The PDK used here is IHP SG13G2 with a modified .lib file: the timing, capacitance and power values were changed, while the .lef, .gds and wire RC files are unchanged. All results below are for the modified .lib, and differ from what the original PDK gives.

--- config.mk ---
export PLATFORM = ihp-sg13g2
export DESIGN_NAME = ccff_bitstream_loader
export DESIGN_NICKNAME = d
export VERILOG_FILES = /design/src/rtl/ccff_bitstream_loader.sv
export SDC_FILE = /design/constraint.sdc
export NUM_CORES = 1
export LEC_CHECK = 0
export ABC_AREA = 1
export BUFFER_PORTS_ARGS = -buffer_cell sg13g2_buf_4
export CAP_MARGIN = 30
export CORE_MARGIN = 25
export CORE_UTILIZATION = 60
export DETAILED_ROUTE_END_ITERATION = 10
export LIB_FILES = /design/modified/sg13g2_stdcell_typ_1p20V_25C.lib
export PLACE_DENSITY = 0.94
export SLEW_MARGIN = 10
export SYNTH_ARGS = -nofsm -noshare
export SYNTH_HDL_FRONTEND = slang
export SYNTH_SLANG_ARGS = --single-unit
--- constraint.sdc ---
create_clock -name prog_clk -period 1.7 [get_ports prog_clk]
set_input_delay 0.085 -clock prog_clk [delete_from_list [all_inputs] [get_ports prog_clk]]
set_output_delay 0.085 -clock prog_clk [all_outputs]
set_load 0.03 [all_outputs]
--- src/rtl/ccff_bitstream_loader.sv ---
// Configuration-chain loader: serialises cfg words MSB-first onto ccff_head under a
// gated shift enable and repacks the bits leaving ccff_tail into readback words.
module ccff_bitstream_loader #(
  parameter int unsigned WORD_W    = 8,
  parameter int unsigned CHAIN_LEN = 1024,
  parameter int unsigned CNT_W     = $clog2(CHAIN_LEN + 1)
) (
  input  logic              prog_clk,
  input  logic              pReset,
  input  logic              start,
  input  logic              abort,
  input  logic [WORD_W-1:0] cfg_word,
  input  logic              cfg_valid,
  output logic              cfg_ready,
  output logic              ccff_head,
  output logic              shift_en,
  input  logic              ccff_tail,
  output logic [WORD_W-1:0] rb_word,
  output logic              rb_valid,
  output logic              busy,
  output logic              done
);

  localparam int unsigned WCNT_W = $clog2(WORD_W + 1);

  typedef enum logic [1:0] {
    S_IDLE,
    S_FETCH,
    S_SHIFT,
    S_DONE
  } state_e;

  state_e              state_q;
  logic [WORD_W-1:0]   sreg_q;
  logic [WORD_W-1:0]   rb_sreg_q;
  logic [CNT_W-1:0]    bit_cnt_q;
  logic [WCNT_W-1:0]   word_cnt_q;
  logic                cfg_ready_q;
  logic                shift_en_q;
  logic                head_q;
  logic [WORD_W-1:0]   rb_word_q;
  logic                rb_valid_q;
  logic                busy_q;
  logic                done_q;

  logic [WORD_W-1:0]   sreg_d;
  logic [WORD_W-1:0]   rb_sreg_d;
  logic [WORD_W-1:0]   rb_aligned_d;
  logic [CNT_W-1:0]    bit_cnt_d;
  logic [WCNT_W-1:0]   word_cnt_d;
  logic                last_bit_c;
  logic                word_end_c;

  // Per-shift datapath: next shift-register values and end-of-word / end-of-chain detection
  assign sreg_d       = sreg_q << 1;
  assign rb_sreg_d    = (rb_sreg_q << 1) | WORD_W'(ccff_tail);
  assign bit_cnt_d    = bit_cnt_q + CNT_W'(1);
  assign word_cnt_d   = word_cnt_q + WCNT_W'(1);
  assign last_bit_c   = (bit_cnt_d == CNT_W'(CHAIN_LEN));
  assign word_end_c   = (word_cnt_d == WCNT_W'(WORD_W));
  // A short final word has word_cnt_d valid bits at the LSBs; push them to the MSB end
  assign rb_aligned_d = rb_sreg_d << (WCNT_W'(WORD_W) - word_cnt_d);

  always_ff @(posedge prog_clk) begin
    if (pReset) begin
      state_q     <= S_IDLE;
      sreg_q      <= '0;
      rb_sreg_q   <= '0;
      bit_cnt_q   <= '0;
      word_cnt_q  <= '0;
      cfg_ready_q <= 1'b0;
      shift_en_q  <= 1'b0;
      head_q      <= 1'b0;
      rb_word_q   <= '0;
      rb_valid_q  <= 1'b0;
      busy_q      <= 1'b0;
      done_q      <= 1'b0;
    end else begin
      rb_valid_q <= 1'b0;
      if (abort) begin
        state_q     <= S_IDLE;
        cfg_ready_q <= 1'b0;
        shift_en_q  <= 1'b0;
        head_q      <= 1'b0;
        busy_q      <= 1'b0;
        done_q      <= 1'b0;
      end else begin
        case (state_q)
          S_IDLE, S_DONE: begin
            if (start) begin
              state_q     <= S_FETCH;
              bit_cnt_q   <= '0;
              cfg_ready_q <= 1'b1;
              busy_q      <= 1'b1;
              done_q      <= 1'b0;
            end
          end
          S_FETCH: begin
            if (cfg_valid) begin
              state_q     <= S_SHIFT;
              sreg_q      <= cfg_word;
              word_cnt_q  <= '0;
              cfg_ready_q <= 1'b0;
              shift_en_q  <= 1'b1;
              head_q      <= cfg_word[WORD_W-1];
            end
          end
          S_SHIFT: begin
            sreg_q     <= sreg_d;
            rb_sreg_q  <= rb_sreg_d;
            bit_cnt_q  <= bit_cnt_d;
            word_cnt_q <= word_cnt_d;
            if (last_bit_c) begin
              state_q    <= S_DONE;
              shift_en_q <= 1'b0;
              head_q     <= 1'b0;
              busy_q     <= 1'b0;
              done_q     <= 1'b1;
              rb_word_q  <= rb_aligned_d;
              rb_valid_q <= 1'b1;
            end else if (word_end_c) begin
              state_q     <= S_FETCH;
              shift_en_q  <= 1'b0;
              head_q      <= 1'b0;
              cfg_ready_q <= 1'b1;
              rb_word_q   <= rb_sreg_d;
              rb_valid_q  <= 1'b1;
            end else begin
              head_q <= sreg_d[WORD_W-1];
            end
          end
          default: state_q <= S_IDLE;
        endcase
      end
    end
  end

  assign cfg_ready = cfg_ready_q;
  assign shift_en  = shift_en_q;
  assign ccff_head = head_q;
  assign rb_word   = rb_word_q;
  assign rb_valid  = rb_valid_q;
  assign busy      = busy_q;
  assign done      = done_q;

endmodule

--- ihp-sg13g2_excerpts/config.mk ---
# Some lines of ihp-sg13g2/config.mk
# The design's config.mk overrides what is set with ?=.
export DONT_USE_CELLS += \
sg13g2_lgcp_1 \
sg13g2_sighold \
sg13g2_slgcp_1 \
sg13g2_dfrbp_2
export IO_PLACER_V ?= Metal2
export IO_PLACER_H ?= Metal3
export CORE_MARGIN ?= 17.5
export PLACE_DENSITY ?= 0.65
export MIN_ROUTING_LAYER    ?= Metal2
export MAX_ROUTING_LAYER    ?= Metal5
--- ihp-sg13g2_excerpts/tech.lef ---
# Some lines of ihp-sg13g2/lef/sg13g2_tech.lef
LAYER Metal1
  TYPE ROUTING ;
  DIRECTION HORIZONTAL ;
  PITCH 0.42 ;
  WIDTH 0.16 ;
END Metal1
LAYER Metal2
  TYPE ROUTING ;
  DIRECTION VERTICAL ;
  PITCH 0.48 ;
  WIDTH 0.20 ;
END Metal2
LAYER Metal3
  TYPE ROUTING ;
  DIRECTION HORIZONTAL ;
  PITCH 0.42 ;
  WIDTH 0.20 ;
END Metal3
LAYER Metal4
  TYPE ROUTING ;
  DIRECTION VERTICAL ;
  PITCH 0.48 ;
  WIDTH 0.20 ;
END Metal4
LAYER Metal5
  TYPE ROUTING ;
  DIRECTION HORIZONTAL ;
  PITCH 0.42 ;
  WIDTH 0.20 ;
END Metal5
# Some lines of ihp-sg13g2/lef/sg13g2_stdcell.lef
SITE CoreSite
  CLASS CORE ;
  SIZE 0.48 BY 3.78 ;
END CoreSite
--- ihp-sg13g2_excerpts/setRC.tcl ---
# Some lines of ihp-sg13g2/setRC.tcl
# Resistance in kohm and capacitance in pF, per um of wire. Final timing uses extracted values instead.
set_layer_rc -layer Metal2 -resistance 2.53519E-03 -capacitance 1.69121E-04
set_layer_rc -layer Metal3 -resistance 1.54329E-03 -capacitance 1.82832E-04
set_layer_rc -layer Metal4 -resistance 6.31424E-04 -capacitance 1.66454E-04
set_layer_rc -layer Metal5 -resistance 6.84051E-04 -capacitance 8.57431E-05
set_wire_rc -signal -resistance 2.07259E-03 -capacitance 1.73072E-04
set_wire_rc -clock -resistance 2.48603E-03 -capacitance 1.44812E-04
--- ihp-sg13g2_excerpts/modified/cells.lib ---
/* modified .lib (not the original values) */
/* Excerpt of the modified library that the flow read. Cells: for some kinds of gate, the type with
   the most total area after synthesis (run 1). Some cells of the worst setup path after synthesis
   (run 1) are included. Some of that path's arcs have their delay table, with only the index points
   near the path's slews and loads. The other tables are samples, cut to their first index points.
   Everything else is left out. */
/* /design/modified/sg13g2_stdcell_typ_1p20V_25C.lib (modified) */
library (sg13g2_stdcell_typ_1p20V_25C) {
  delay_model : table_lookup;
  capacitive_load_unit (1,pf);
  leakage_power_unit : "1pW";
  time_unit : "1ns";
  voltage_unit : "1V";
  nom_voltage : 1.2;
  power_lut_template (POWER_7x7ds1) {
    variable_1 : input_transition_time;
    variable_2 : total_output_net_capacitance;
  }
  lu_table_template (TIMING_DELAY_7x7ds1) {
    variable_1 : input_net_transition;
    variable_2 : total_output_net_capacitance;
  }
  power_lut_template (passive_POWER_7x1ds1) {
    variable_1 : input_transition_time;
  }
  cell (sg13g2_a21oi_1) {
    area : 9.072;
    cell_leakage_power : 138.517;
    pin (Y) {
      direction : "output";
      function : "!((A1*A2)+B1)";
      max_capacitance : 0.3;
      timing () {
        related_pin : "A1";
        timing_sense : negative_unate;
        timing_type : combinational;
        cell_rise (TIMING_DELAY_7x7ds1) {
          index_1 ("0.0186, 0.0966");
          index_2 ("0.001, 0.0234, 0.039");
          values ( \
            "0.0361209, 0.137601, 0.206927", \
            "0.0559388, 0.162595, 0.232247" \
          );
        }
      }
      internal_power () {
        related_pin : "B1";
        rise_power (POWER_7x7ds1) {
          index_1 ("0.0186, 0.0966");
          index_2 ("0.001, 0.0234, 0.039");
          values ( \
            "0.00348355, 0.00417859, 0.00411448", \
            "0.00339122, 0.00379202, 0.00386662" \
          );
        }
      }
    }
    pin (A1) {
      direction : "input";
      capacitance : 0.00274267;
    }
    pin (A2) {
      direction : "input";
      capacitance : 0.00277504;
    }
    pin (B1) {
      direction : "input";
      capacitance : 0.00261924;
    }
  }
  cell (sg13g2_buf_1) {
    area : 7.2576;
    cell_leakage_power : 218.428;
    pin (X) {
      direction : "output";
      function : "A";
      max_capacitance : 0.3;
      timing () {
        related_pin : "A";
        timing_sense : positive_unate;
        timing_type : combinational;
        cell_rise (TIMING_DELAY_7x7ds1) {
          index_1 ("0.0186, 0.0966");
          index_2 ("0.001, 0.0234, 0.039");
          values ( \
            "0.0506949, 0.117621, 0.162069", \
            "0.0846338, 0.152213, 0.196733" \
          );
        }
      }
    }
    pin (A) {
      direction : "input";
      capacitance : 0.00203705;
    }
  }
  cell (sg13g2_dfrbpq_1) {
    area : 48.9888;
    cell_leakage_power : 587.093;
    pin (Q) {
      direction : "output";
      function : "IQ";
      max_capacitance : 0.3;
      timing () {
        related_pin : "CLK";
        timing_sense : non_unate;
        timing_type : rising_edge;
        cell_rise (TIMING_DELAY_7x7ds1) {
          index_1 ("0.0186, 0.0966, 0.174");
          index_2 ("0.001, 0.0234, 0.039");
          values ( \
            "0.207895, 0.294669, 0.35228", \
            "0.257864, 0.345404, 0.403168", \
            "0.292004, 0.379383, 0.437132" \
          );
        }
      }
    }
    pin (CLK) {
      direction : "input";
      capacitance : 0.00246502;
      internal_power () {
        rise_power (passive_POWER_7x1ds1) {
          index_1 ("0.0186, 0.0966, 0.174");
          values ( \
            "0.0114887, 0.0110869, 0.0111144" \
          );
        }
      }
    }
    pin (D) {
      direction : "input";
      capacitance : 0.00126346;
    }
    pin (RESET_B) {
      direction : "input";
      capacitance : 0.00452713;
    }
    ff (IQ,IQN) {
      clear : "RESET_B'";
      clocked_on : "CLK";
      next_state : "D";
    }
  }
  cell (sg13g2_inv_1) {
    area : 5.4432;
    cell_leakage_power : 122.856;
    pin (Y) {
      direction : "output";
      function : "!(A)";
      max_capacitance : 0.3;
      timing () {
        related_pin : "A";
        timing_sense : negative_unate;
        timing_type : combinational;
        cell_rise (TIMING_DELAY_7x7ds1) {
          index_1 ("0.0186, 0.0966, 0.174");
          index_2 ("0.001, 0.0234, 0.039");
          values ( \
            "0.0168631, 0.0696155, 0.105072", \
            "0.0326634, 0.104451, 0.14132", \
            "0.0405566, 0.132045, 0.173214" \
          );
        }
      }
    }
    pin (A) {
      direction : "input";
      capacitance : 0.00235131;
    }
  }
  cell (sg13g2_nand2_1) {
    area : 7.2576;
    cell_leakage_power : 94.2449;
    pin (Y) {
      direction : "output";
      function : "!(A*B)";
      max_capacitance : 0.3;
    }
    pin (A) {
      direction : "input";
      capacitance : 0.00222217;
    }
    pin (B) {
      direction : "input";
      capacitance : 0.00229315;
    }
  }
  cell (sg13g2_nand3_1) {
    area : 9.072;
    pin (Y) {
      direction : "output";
      function : "!(A*B*C)";
      max_capacitance : 0.3;
      timing () {
        related_pin : "A";
        timing_sense : negative_unate;
        timing_type : combinational;
        cell_fall (TIMING_DELAY_7x7ds1) {
          index_1 ("0.0186, 0.0966");
          index_2 ("0.001, 0.0234");
          values ( \
            "0.0377795, 0.155009", \
            "0.0597017, 0.18669" \
          );
        }
      }
    }
    pin (A) {
      direction : "input";
      capacitance : 0.00221742;
    }
    pin (B) {
      direction : "input";
      capacitance : 0.00231731;
    }
    pin (C) {
      direction : "input";
      capacitance : 0.00229396;
    }
  }
  cell (sg13g2_nor2_1) {
    area : 7.2576;
    cell_leakage_power : 153.408;
    pin (Y) {
      direction : "output";
      function : "!(A+B)";
      max_capacitance : 0.3;
      timing () {
        related_pin : "A";
        timing_sense : negative_unate;
        timing_type : combinational;
        cell_fall (TIMING_DELAY_7x7ds1) {
          index_1 ("0.0186, 0.0966");
          index_2 ("0.001, 0.0234");
          values ( \
            "0.0171, 0.0521285", \
            "0.034977, 0.083808" \
          );
        }
      }
      internal_power () {
        related_pin : "B";
        rise_power (POWER_7x7ds1) {
          index_1 ("0.0186, 0.0966");
          index_2 ("0.001, 0.0234");
          values ( \
            "0.00223291, 0.00265055", \
            "0.00214952, 0.00239736" \
          );
        }
      }
    }
    pin (A) {
      direction : "input";
      capacitance : 0.0022501;
    }
    pin (B) {
      direction : "input";
      capacitance : 0.0021601;
    }
  }
  cell (sg13g2_nor2_2) {
    area : 10.8864;
    pin (Y) {
      direction : "output";
      function : "!(A+B)";
      max_capacitance : 0.3;
      timing () {
        related_pin : "B";
        timing_sense : negative_unate;
        timing_type : combinational;
        cell_fall (TIMING_DELAY_7x7ds1) {
          index_1 ("0.0966, 0.174");
          index_2 ("0.001, 0.0234, 0.039, 0.0648");
          values ( \
            "0.0262706, 0.0591939, 0.0744192, 0.0965219", \
            "0.0330356, 0.0767475, 0.0962227, 0.122646" \
          );
        }
      }
    }
    pin (A) {
      direction : "input";
      capacitance : 0.00429446;
    }
    pin (B) {
      direction : "input";
      capacitance : 0.0041472;
    }
  }
  cell (sg13g2_nor3_2) {
    area : 16.3296;
    pin (Y) {
      direction : "output";
      function : "!(A+B+C)";
      max_capacitance : 0.6;
      timing () {
        related_pin : "C";
        timing_sense : negative_unate;
        timing_type : combinational;
        cell_rise (TIMING_DELAY_7x7ds1) {
          index_1 ("0.0186, 0.0966, 0.174");
          index_2 ("0.001, 0.0468, 0.078");
          values ( \
            "0.0314826, 0.172398, 0.265716", \
            "0.0472786, 0.192331, 0.286137", \
            "0.0569779, 0.213145, 0.306912" \
          );
        }
      }
    }
    pin (A) {
      direction : "input";
      capacitance : 0.00426217;
    }
    pin (B) {
      direction : "input";
      capacitance : 0.00425633;
    }
    pin (C) {
      direction : "input";
      capacitance : 0.00412317;
    }
  }
  cell (sg13g2_o21ai_1) {
    area : 9.072;
    cell_leakage_power : 238.083;
    pin (Y) {
      direction : "output";
      function : "!((A1+A2)*B1)";
      max_capacitance : 0.3;
      timing () {
        related_pin : "A1";
        timing_sense : negative_unate;
        timing_type : combinational;
        cell_rise (TIMING_DELAY_7x7ds1) {
          index_1 ("0.0186, 0.0966, 0.174");
          index_2 ("0.001, 0.0234, 0.039");
          values ( \
            "0.0507995, 0.169957, 0.251548", \
            "0.0724647, 0.194584, 0.276391", \
            "0.0865518, 0.215661, 0.297767" \
          );
        }
      }
    }
    pin (A1) {
      direction : "input";
      capacitance : 0.0032704;
    }
    pin (A2) {
      direction : "input";
      capacitance : 0.00324038;
    }
    pin (B1) {
      direction : "input";
      capacitance : 0.00311334;
    }
  }
  cell (sg13g2_tiehi) {
    area : 7.2576;
    cell_leakage_power : 70.26;
    pin (L_HI) {
      direction : "output";
      function : "1";
    }
  }
}
(results with the modified .lib)
# After elaboration in Yosys (flattened, before gate mapping)
# Index checks and enable logic that the tools add are counted.
# totals
register_bits	45
out_inout_bits	14
inputBits	14
# op_classes
n_mux	33
reduce_logical	16
n_shift	1
add_sub_neg	3
eq_ne	11
n_bitwise	3
# ops
operator	n
11-bit case mux with 2 select lines	1
3-bit AND reduction	6
8-bit two-way mux	2
1-bit two-way mux	15
7-bit case mux with 2 select lines	1
11-bit by 1-bit adder with 11-bit output (second input constant)	1
11-bit == test (second input constant)	1
11-bit two-way mux	1
2-bit inequality test (second input constant)	5
2-bit two-way mux	4
8-bit by 1-bit OR with 8-bit output	1
1-bit case mux with 2 select lines	4
4-bit case mux with 2 select lines	1
8-bit by 4-bit << shifter with 8-bit output	1
7-bit two-way mux	1
2-bit case mux with 3 select lines	1
2-bit nonzero test	3
4-bit by 1-bit adder with 4-bit output (second input constant)	1
2-bit == test (second input constant)	2
4-bit == test (second input constant)	1
4-bit two-way mux	1
2-bit AND reduction	2
4-bit AND reduction	1
2-bit OR reduction	2
other kinds (7)	8

# Logic depth before layout (Yosys ltp)
# Gate-level depths: netlist (run 1).
# logic_depth
word_depth	5
mapped_depth	14
depth_no_buf	13

# Worst setup path after synthesis (run 1)
# Ideal clock, no wire load.
# synth_timing
path_type	reg2reg
startpoint	reg bit_cnt_q[0]
endpoint	reg rb_word_q[1], in the netlist rb_word[1]
path_buffers	0
setup_ns	0.153
path_slack_ns	0.662
required_time_ns	1.547
t_arrival_ns	0.884
path_stages_with_launch	10
path_cell_list	dfrbpq_1 -> nand2_2 -> nor3_2 -> nand3_1 -> nor3_2 -> nand3_1 -> nor3_2 -> nor2_2 -> nor3_2 -> nor2_1
# synth_between
elab_chain_cells	4
elab_cells_between_ends	5
# synth_lines
item	line_no	source
from (decl)	36	logic [CNT_W-1:0] bit_cnt_q;
from (signal assigned)	111	bit_cnt_q <= bit_cnt_d;
11-bit by 1-bit adder with 11-bit output (*)	57	assign bit_cnt_d = bit_cnt_q + CNT_W'(1);
11-bit == test (*)	59	assign last_bit_c = (bit_cnt_d == CNT_W'(CHAIN_LEN));
2-bit nonzero test (no source line)	--	
3-bit AND reduction (no source line)	--	
to (signal assigned)	119	rb_word_q <= rb_aligned_d;
to (signal assigned)	126	rb_word_q <= rb_sreg_d;
to (decl)	41	logic [WORD_W-1:0] rb_word_q;
# Mark *: on every way between the ends. The rest lies on a longest branch, timed or not.
# A chain may end at the register's enable or synchronous reset.

# Worst setup path in the final report (run 1)
# Ends and elaborated chain as after synthesis.

# Cells and area after synthesis (run 1), for the excerpt's cell types
# synth_cells_by_type
cell	n	total_area_um2
dfrbpq_1	45	2204.5
a21oi_1	59	535.2
nor2_1	66	479.0
inv_1	52	283.0
nand2_1	25	181.4
nor3_2	11	179.6
nand3_1	7	63.5
o21ai_1	6	54.4
buf_1	7	50.8
nor2_2	2	21.8
tiehi	1	7.3
other types (9)	62	589.6
total	343	4650.2

# Cell delays on the worst setup path before layout (run 1)
# Ideal clock, no wire load.
# synth_path_start
path_type	reg2reg
launch_clk_at_ns	0.0000
# synth_arcs
cell	arc	edges	in_slew_ns	load_cap_pF	cell_delay_ns	out_arrival_ns
dfrbpq_1	CLK -> Q	rise -> rise	0.0000	0.0111	0.2351	0.2351
nand2_2	A -> Y	rise -> fall	0.0745	0.0151	0.0673	0.3024
nor3_2	C -> Y	fall -> rise	0.0559	0.0075	0.0592	0.3616
nand3_1	A -> Y	rise -> fall	0.0598	0.0091	0.0935	0.4551
nor3_2	C -> Y	fall -> rise	0.0887	0.0074	0.0657	0.5208
nand3_1	A -> Y	rise -> fall	0.0627	0.0108	0.1039	0.6247
nor3_2	C -> Y	fall -> rise	0.1003	0.0241	0.1212	0.7459
nor2_2	B -> Y	rise -> fall	0.1298	0.0301	0.0740	0.8199
nor3_2	C -> Y	fall -> rise	0.0538	0.0022	0.0424	0.8624
nor2_1	A -> Y	rise -> fall	0.0385	0.0013	0.0221	0.8845
# synth_capture
t_arrival_ns	0.8845
required_time_ns	1.5467
path_slack_ns	0.6622

(results with the modified .lib)
==> results.yml, run 1 <==
run_status:
  status: "finished clean"
logic_synthesis:
  synthFlopType: "dfrbpq_1"
  synth_seq_cells: 45
  yosysUniqueCellTypes: 20
  yosysSeqAreaShare: 0.474
  yosys_warnings: 1
  syn_avg_cell_area_um2: 13.6
  syn_area_um2: 4650
  synthCells: 343
setup_path:
  timing_worst_setup_path_type: "flip-flop to flip-flop"
  rr_worst_depth: 11
  path_max_fanout: 6
  cp.arrival_ps: 1420
  end_kind: "flip-flop"
  cp.required_ps: 1780
  startpoint_type: "flip-flop"
clocking:
  cts-root-buf: "buf_4"
  ctsHtreeMaxLevel: 3
  clock-sinks: 45
  clock_latency_ps: 230
  cts_tree: "built"
  cts_made_buffers: 9
  clk_pin_slew_ps: 40
  cts.path.max_buffers: 2
layout:
  num-fill-cells: 344
  final_layout_size_suffix_gt1_frac: 0.128
  antenna_cells: 0
  final_core_util: 0.764
  layout.cells.non_filler: 431
  syn_to_final_growth_pct: 19.4
  layout.cell_area.non_filler_um2: 5550
  fin_nets: 444
placement:
  routabilityCongestion: 0.480
  portBuffers: 27
  hpwl_um: 6650
  placed_cells: 417
  dpl_cell_area_um2: 5360
sta:
  timing.final.crit_share: 0.791
  fmax_mhz: 744
  fin_crit_ps: 1340
  max_slew.worst_pin.slew_ps: 241
  drv_fanout: 0
  setup_viol: 0
  hold_ws_ps: 32.5
  finalClockSkew_ps: 5.67
  finalSetupTns_ps: 0
  finalHoldViolations: 0
  rsz0062_at_grt: "no"
  slew_viol_final: 0
  slew-limit-headroom: 0.904
pwr:
  power_leakage_nw: 183
  switching_share: 0.142
  ir_drop_uv: 6110
  pwr-share-seq: 0.710
  powerDensity_nw_per_um2: 386
  p_int_w: 0.00184
  comb_power_share: 0.071
  p_sw_w: 0.000304
  power_frac_clock: 0.219
die:
  rows: 22
  core_um2: 7260
  start_util: 0.640
  ioPinCount: 28
  fp.dieW_um: 138
  die_h_um: 138
  tapCellCount: 0
  dieArea_um2: 19100
route:
  avgRoutedWirePerCell_um: 19.2
  drtIter0Drc: 164
  vias: 2397
  dr.pass1.iters: 4
  drc: 0
  viasPerCell: 5.56
  totalWireLength_um: 8260
  ant_nets: 0
worst_hold_path:
  min_path_cells: 3
  hold_path.class: "input pin to flip-flop"
global_routing:
  grt_pass1_wl_um: 13700
  grt_usage: 0.0618
  grt_start_max_net_pins: 9
  gr-total-overflow: 0
  grt_pass1_vias: 2354
  antenna_found_initial: 0
run:
  max-cap-violations: 0
==> Yosys cell counts, types with 4 or more instances <==
cell type / instances / area [um^2]
inv_1: 52 / 283
o21ai_1: 6 / 54.4
nand2_1: 25 / 181
a21oi_1: 59 / 535
nand3_1: 7 / 63.5
buf_1: 7 / 50.8
nor3_1: 39 / 354
nor3_2: 11 / 180
nor2_1: 66 / 479
nor2b_1: 11 / 99.8
dfrbpq_1: 45 / 2200
buf_2: 4 / 36.3
==> worst max-delay path, cell delays in order (launching register included) <==
cell      delay, ps
dfrbpq_1        280
nand2_2          80
nor3_2           70
nand3_1         130
nor3_2           90
nand3_1         140
nor3_2          140
buf_1           150
nor3_1           30
nor2b_1          40
inv_1            20
nor2_1           30
==> registers in the layout, summed over array words and instances (netlist names) <==
register and count:
bit_cnt_q 11, rb_sreg_q 7, cfg_ready 1, state_q 2, sreg_q 7, ccff_head 1, busy 1, word_cnt_q 4
rb_valid 1, done 1, shift_en 1, rb_word 8
==> worst paths after layout <==
path,startpoint,end,slack [ps]
min,ccff_tail,rb_sreg_q[0],30
max reg2reg,bit_cnt_q[0],rb_word[1],360
min reg2reg,bit_cnt_q[2],bit_cnt_q[2],330
max,bit_cnt_q[0],rb_word[1],360
==> metrics by stage <==
stage	setup WS, ps	power (W)
after floorplan	662	0.00164
after global placement	463	0.00168
after detailed placement	396	0.00168
after CTS	376	0.00215
after global routing	229	0.00221
final	356	0.00214
==> repair_timing <==
item / CTS / global route
hold endpoints to repair: 3 / 1
setup buffers: 0 / 0
gates resized for setup: 0 / 0
hold buffers: 1 / 1
==> cells in the final DEF (no fill, tap or decap), types with 7 or more instances in the layout <==
cell type / netlist / final
nand3_1: 7 / 7
nor2_1: 66 / 66
buf_4: 2 / 36
nor3_1: 39 / 39
nand2_1: 25 / 25
buf_1: 7 / 16
nor3_2: 11 / 11
a21oi_1: 59 / 59
tiehi: 1 / 45
dfrbpq_1: 45 / 45
inv_1: 52 / 52
nor2b_1: 11 / 11
==> power by group through the flow <==
| stage | clock network (W) | logic (W) | registers (W) |
|---|---|---|---|
| 6_report | 0.000470 | 0.000152 | 0.00152 |
| 5_1_grt | 0.000517 | 0.000169 | 0.00152 |
| 4_1_cts | 0.000480 | 0.000147 | 0.00152 |
| 3_5_place_dp | 0 | 0.000145 | 0.00154 |
| 3_3_place_gp | 0 | 0.000140 | 0.00154 |
| 2_1_floorplan | 0 | 0.0000950 | 0.00154 |
==> area by class of cell <==
class | instances | area (um^2) | area share
timing repair buffer | 45 | 541 | 0.0974
tie | 45 | 327 | 0.0588
inverter | 53 | 290 | 0.0523
multi-input combinational | 231 | 2030 | 0.366
clock buffer | 12 | 158 | 0.0284
sequential | 45 | 2200 | 0.397
==> layer usage <==
layer / up-vias / routed length (um) / global-route usage
Metal5: - / 6 / 0
Metal4: 2 / 273 / 0
Metal3: 67 / 3460 / 0.0896
Metal2: 1058 / 4510 / 0.166
Metal1: 1270 / - / -
==> kinds of logic after synthesis <==
kind of cell	Yosys count	synth area share
buf+inv	66	0.0874
other cells	1	0.00156
flops	45	0.474
simple gates	164	0.306
compound gates	67	0.131
Power figures use the tool's default switching activity.
==> run 2: changes to the inputs <==
- CORE_UTILIZATION: 60 -> 59
- PLACE_DENSITY: 0.94 -> 0.93
- clock period: 1.7 -> 1.3 ns (I/O delays scaled with it)
(results with the modified .lib)
==> results.yml, run 2 (synthesized netlist as in run 1, its figures left out) <==
route:
  totalWireLength_um: 8630
  vias: 2490
  viasPerCell: 5.51
  avgRoutedWirePerCell_um: 19.1
  dr.pass1.iters: 4
  drc: 0
  ant_nets: 0
  drtIter0Drc: 171
global_routing:
  gr-total-overflow: 0
  grt_usage: 0.0605
  busiest_layer: "Metal2"
  metal3_usage: 0.0895
  grt_start_max_net_pins: 9
  metal2_usage: 0.161
  grt_pass1_wl_um: 13600
  grt_util_metal4: 0
  antenna_found_initial: 0
  grt_pass1_vias: 2334
layout:
  syn_to_final_growth_pct: 23.6
  final_layout_size_suffix_gt1_frac: 0.144
  mostFrequentLayoutCells: "nor2_1, a21oi_1, inv_1, tiehi, dfrbpq_1"
  fin_nets: 465
  layout.cell_area.non_filler_um2: 5750
  mostFrequentLayoutCell: "nor2_1"
  largest_register_ffs: 11
  final_core_util: 0.749
  num-fill-cells: 364
  top_register: "bit_cnt_q"
  antenna_cells: 0
sta:
  drv_fanout: 0
  timing.final.crit_share: 0.946
  hold_ws_ps: 20.1
  slew_viol_final: 0
  setup_viol: 0
  slew-limit-headroom: 0.938
  finalHoldViolations: 0
  fin_crit_ps: 1230
  finalClockSkew_ps: 5.12
  max_slew.worst_pin.slew_ps: 156
  fmax_mhz: 813
  finalSetupTns_ps: 0
clocking:
  clk_pin_slew_ps: 40
  cts_made_buffers: 9
  cts-root-buf: "buf_4"
  clock_latency_ps: 230
  ctsHtreeMaxLevel: 3
  cts.path.max_buffers: 2
  clock-sinks: 45
  cts_tree: "built"
placement:
  dpl_cell_area_um2: 5400
  portBuffers: 27
  routabilityCongestion: 0.498
  hpwl_um: 6620
setup_path:
  crit_path_top_delay_cell: "dfrbpq_1"
  timing_worst_setup_path_type: "flip-flop to flip-flop"
  path_cells: "inv_1, nor4_2, nand3_1, nor3_2, nand3_1, buf_1, nor2_1, inv_1, nand2_1, a21oi_1"
  path_max_fanout: 3
  startpoint_type: "flip-flop"
  max_stage_delay_ps: 250
  crit_buf_inv: 3
  end_kind: "flip-flop"
  cp.required_ps: 1380
  cp.arrival_ps: 1310
  crit_family: "simple AND/OR/NAND/NOR gates"
die:
  ioPinCount: 28
  dieArea_um2: 19300
  start_util: 0.606
  die_h_um: 139
  fp.dieW_um: 139
  rows: 23
  core_um2: 7680
  tapCellCount: 0
run:
  max-cap-violations: 0
pwr:
  powerDensity_nw_per_um2: 489
  power_leakage_nw: 206
  ir_drop_uv: 3290
worst_hold_path:
  hold_path.class: "input pin to flip-flop"
run_status:
  status: "finished clean"
==> run 2: cell types whose count changed in the layout (fill, tap and decap cells not counted), moves of 2 or more <==
cell      change
buf_1        +15
buf_2         +4
dfrbpq_1      -2
dfrbpq_2      +2
nor3_1        -2
nor3_2        +2
==> run 2: layer usage <==
layer   routed length [um]  up-vias  part of all wire
Metal1                   -     1316                 -
Metal2                4640     1082              0.54
Metal3                3560       92              0.41
Metal4                 427        0             0.049
Metal5                   0        -                 0
==> run 2: what timing repair did <==
item	in CTS	in global routing
endpoints found under the setup margin	1	22
setup buffers	2	13
endpoints found under the hold margin	3	1
hold buffers	2	1
resized for setup	0	8
pin swaps	0	5
==> run 2: worst min-delay path: stages <==
cell	delay, ps
buf_4	60
nand2_1	40
a21oi_1	40
==> run 2: area by class of cell <==
| class | count | area [um^2] | share of cell area |
|---|---|---|---|
| Clock buffer | 12 | 158 | 0.0275 |
| Multi-Input combinational cell | 231 | 2050 | 0.356 |
| Tie cell | 45 | 327 | 0.0568 |
| Inverter | 53 | 292 | 0.0508 |
| Timing Repair Buffer | 66 | 717 | 0.125 |
| Sequential cell | 45 | 2210 | 0.384 |
==> run 2: path summary, 6_finish.rpt <==
kind | startpoint | end | slack [ps] | cells past startpoint
max | bit_cnt_q[3] | busy | 70 | 10
min reg2reg | bit_cnt_q[2] | bit_cnt_q[2] | 330 | 2
min | start | busy | 20 | 3
max reg2reg | bit_cnt_q[3] | busy | 70 | 10
==> run 2: metrics by stage <==
step | setup slack (ps) | std cells | power [W]
floorplan | 262 | 387 | 0.00214
global placement | 124 | 422 | 0.00220
detailed placement | 25.9 | 422 | 0.00220
CTS | 35.1 | 438 | 0.00282
global route | -43.9 | 452 | 0.00290
finish | 70.6 | 452 | 0.00281
==> run 2: report_power, final <==
part / switching [W] / total [W] / internal (W)
Combinational: 0.000114 / 0.000208 / 0.0000948
Clock: 0.000281 / 0.000618 / 0.000336
Sequential: 0.00000830 / 0.00199 / 0.00198
==> run 3: changes to the inputs <==
--- a/config.mk
+++ b/config.mk
@@ -11,6 +11,6 @@
 export CORE_MARGIN = 25
-export CORE_UTILIZATION = 59
+export CORE_UTILIZATION = 60
 export DETAILED_ROUTE_END_ITERATION = 10
 export LIB_FILES = /design/modified/sg13g2_stdcell_typ_1p20V_25C.lib
-export PLACE_DENSITY = 0.93
+export PLACE_DENSITY = 0.94
 export SLEW_MARGIN = 10
==> constraint.sdc (replaced) <==
create_clock -name prog_clk -period 1.45 [get_ports prog_clk]
set_input_delay 0.0725 -clock prog_clk [delete_from_list [all_inputs] [get_ports prog_clk]]
set_output_delay 0.0725 -clock prog_clk [all_outputs]
set_load 0.005 [all_outputs]
(results with the modified .lib)
==> results.yml, run 3 (synthesized netlist as in run 1, its figures left out) <==
sta:
  setup_viol: 0
  finalClockSkew_ps: 6.31
  fmax_mhz: 765
  finalSetupTns_ps: 0
  max_slew.worst_pin.slew_ps: 247
  slew_viol_final: 0
  finalHoldViolations: 0
  drv_fanout: 0
  hold_ws_ps: 20.9
  timing.final.crit_share: 0.902
  fin_crit_ps: 1310
  slew-limit-headroom: 0.902
layout:
  antenna_cells: 0
  mostFrequentLayoutCell: "nor2_1"
  fin_nets: 447
  largest_register_ffs: 11
  layout.cell_area.non_filler_um2: 5570
  layout.cells.non_filler: 434
  top_register: "bit_cnt_q"
  mostFrequentLayoutCells: "nor2_1, a21oi_1, inv_1, dfrbpq_1, tiehi"
  syn_to_final_growth_pct: 19.7
  final_layout_size_suffix_gt1_frac: 0.129
placement:
  dpl_cell_area_um2: 5380
  hpwl_um: 6330
  placed_cells: 419
  routabilityCongestion: 0.481
  portBuffers: 27
die:
  core_um2: 7260
  rows: 22
  fp.dieW_um: 138
  ioPinCount: 28
  start_util: 0.640
  dieArea_um2: 19100
  tapCellCount: 0
  die_h_um: 138
clocking:
  clock_latency_ps: 230
  cts-root-buf: "buf_4"
  cts.path.max_buffers: 2
  clk_pin_slew_ps: 40
  cts_tree: "built"
  clock-sinks: 45
  ctsHtreeMaxLevel: 3
  cts_made_buffers: 9
route:
  avgRoutedWirePerCell_um: 18.6
  drc: 0
  ant_nets: 0
  totalWireLength_um: 8070
  wl_metal4_um: 409
  dr.pass1.iters: 4
  wl_metal2_um: 4220
  viasPerCell: 5.48
  drtIter0Drc: 142
  wl_metal3_um: 3440
  vias: 2380
setup_path:
  end_kind: "flip-flop"
  crit_buf_inv: 0
  cp.arrival_ps: 1370
  crit_path_top_delay_cell: "dfrbpq_1"
  path_common_cell: "nor3_1"
  max_stage_delay_ps: 280
  path_cells: "nand2_2, nor4_2, nand3_1, nor3_1, nand3_1, nor2_1, nor3_1, nor3_1"
  crit_family: "simple AND/OR/NAND/NOR gates"
  cp.required_ps: 1510
  timing_worst_setup_path_type: "flip-flop to flip-flop"
  path_max_fanout: 8
  startpoint_type: "flip-flop"
  reg2reg_from: "bit_cnt_q[0]"
  crit_start: "bit_cnt_q[0]"
worst_hold_path:
  worstHoldStart: "cfg_word[0]"
  hold_path.class: "input pin to flip-flop"
pwr:
  ir_drop_uv: 3560
  powerDensity_nw_per_um2: 451
  power_leakage_nw: 180
run:
  max-cap-violations: 0
global_routing:
  grt_pass1_vias: 2369
  grt_pass1_wl_um: 13200
  grt_usage: 0.0586
  gr-total-overflow: 0
  antenna_found_initial: 0
  grt_start_max_net_pins: 9
run_status:
  status: "finished clean"
-- run 3: final timing paths --
check        cells after the start  slack, ps            to
min reg2reg                      2        340  bit_cnt_q[1]
max                              8        140    state_q[1]
max reg2reg                      8        140    state_q[1]
min                              3         20     sreg_q[0]
-- run 3: metal layers --
layer | up-vias | GRT usage | part of all wire
Metal1 | 1279 | - | -
Metal2 | 1029 | 0.149 | 0.52
Metal3 | 72 | 0.0901 | 0.43
Metal4 | 0 | 0.00164 | 0.051
Metal5 | - | 0 | 0
-- run 3: report_power, final --
part	internal, W	switching (W)	total, W
Sequential	0.00177	0.00000826	0.00178
Clock	0.000302	0.000251	0.000553
Combinational	0.0000785	0.0000945	0.000173
-- run 3: cell type report --
cell class,count,area [um^2]
inverters,53,290
tie cells,45,327
flip-flops and latches,45,2200
clock buffers,12,158
fillers,337,1700
repair buffers,48,555
multi-input cells,231,2030
-- run 3: worst register-to-register path: stages, from the launching register on --
cell      delay (ps)
dfrbpq_1         280
nand2_2           80
nor4_2           100
nand3_1          130
nor3_1           120
nand3_1          240
nor2_1           110
nor3_1            40
nor3_1            70
-- run 3: through the flow --
step,setup slack (ps),power (W),utilization
floorplan,412,0.00191,-
global placement,231,0.00196,0.740
detailed placement,187,0.00197,0.740
CTS,162,0.00252,0.764
global route,-14.0,0.00258,0.766
finish,142,0.00251,0.766
-- run 3: repair_timing --
| item | CTS | global route |
|---|---|---|
| hold endpoints to repair | 2 | 0 |
| endpoints found under the setup margin | 0 | 5 |
| setup buffers | 0 | 2 |
| hold buffers | 1 | 0 |
| resized for setup | 0 | 1 |
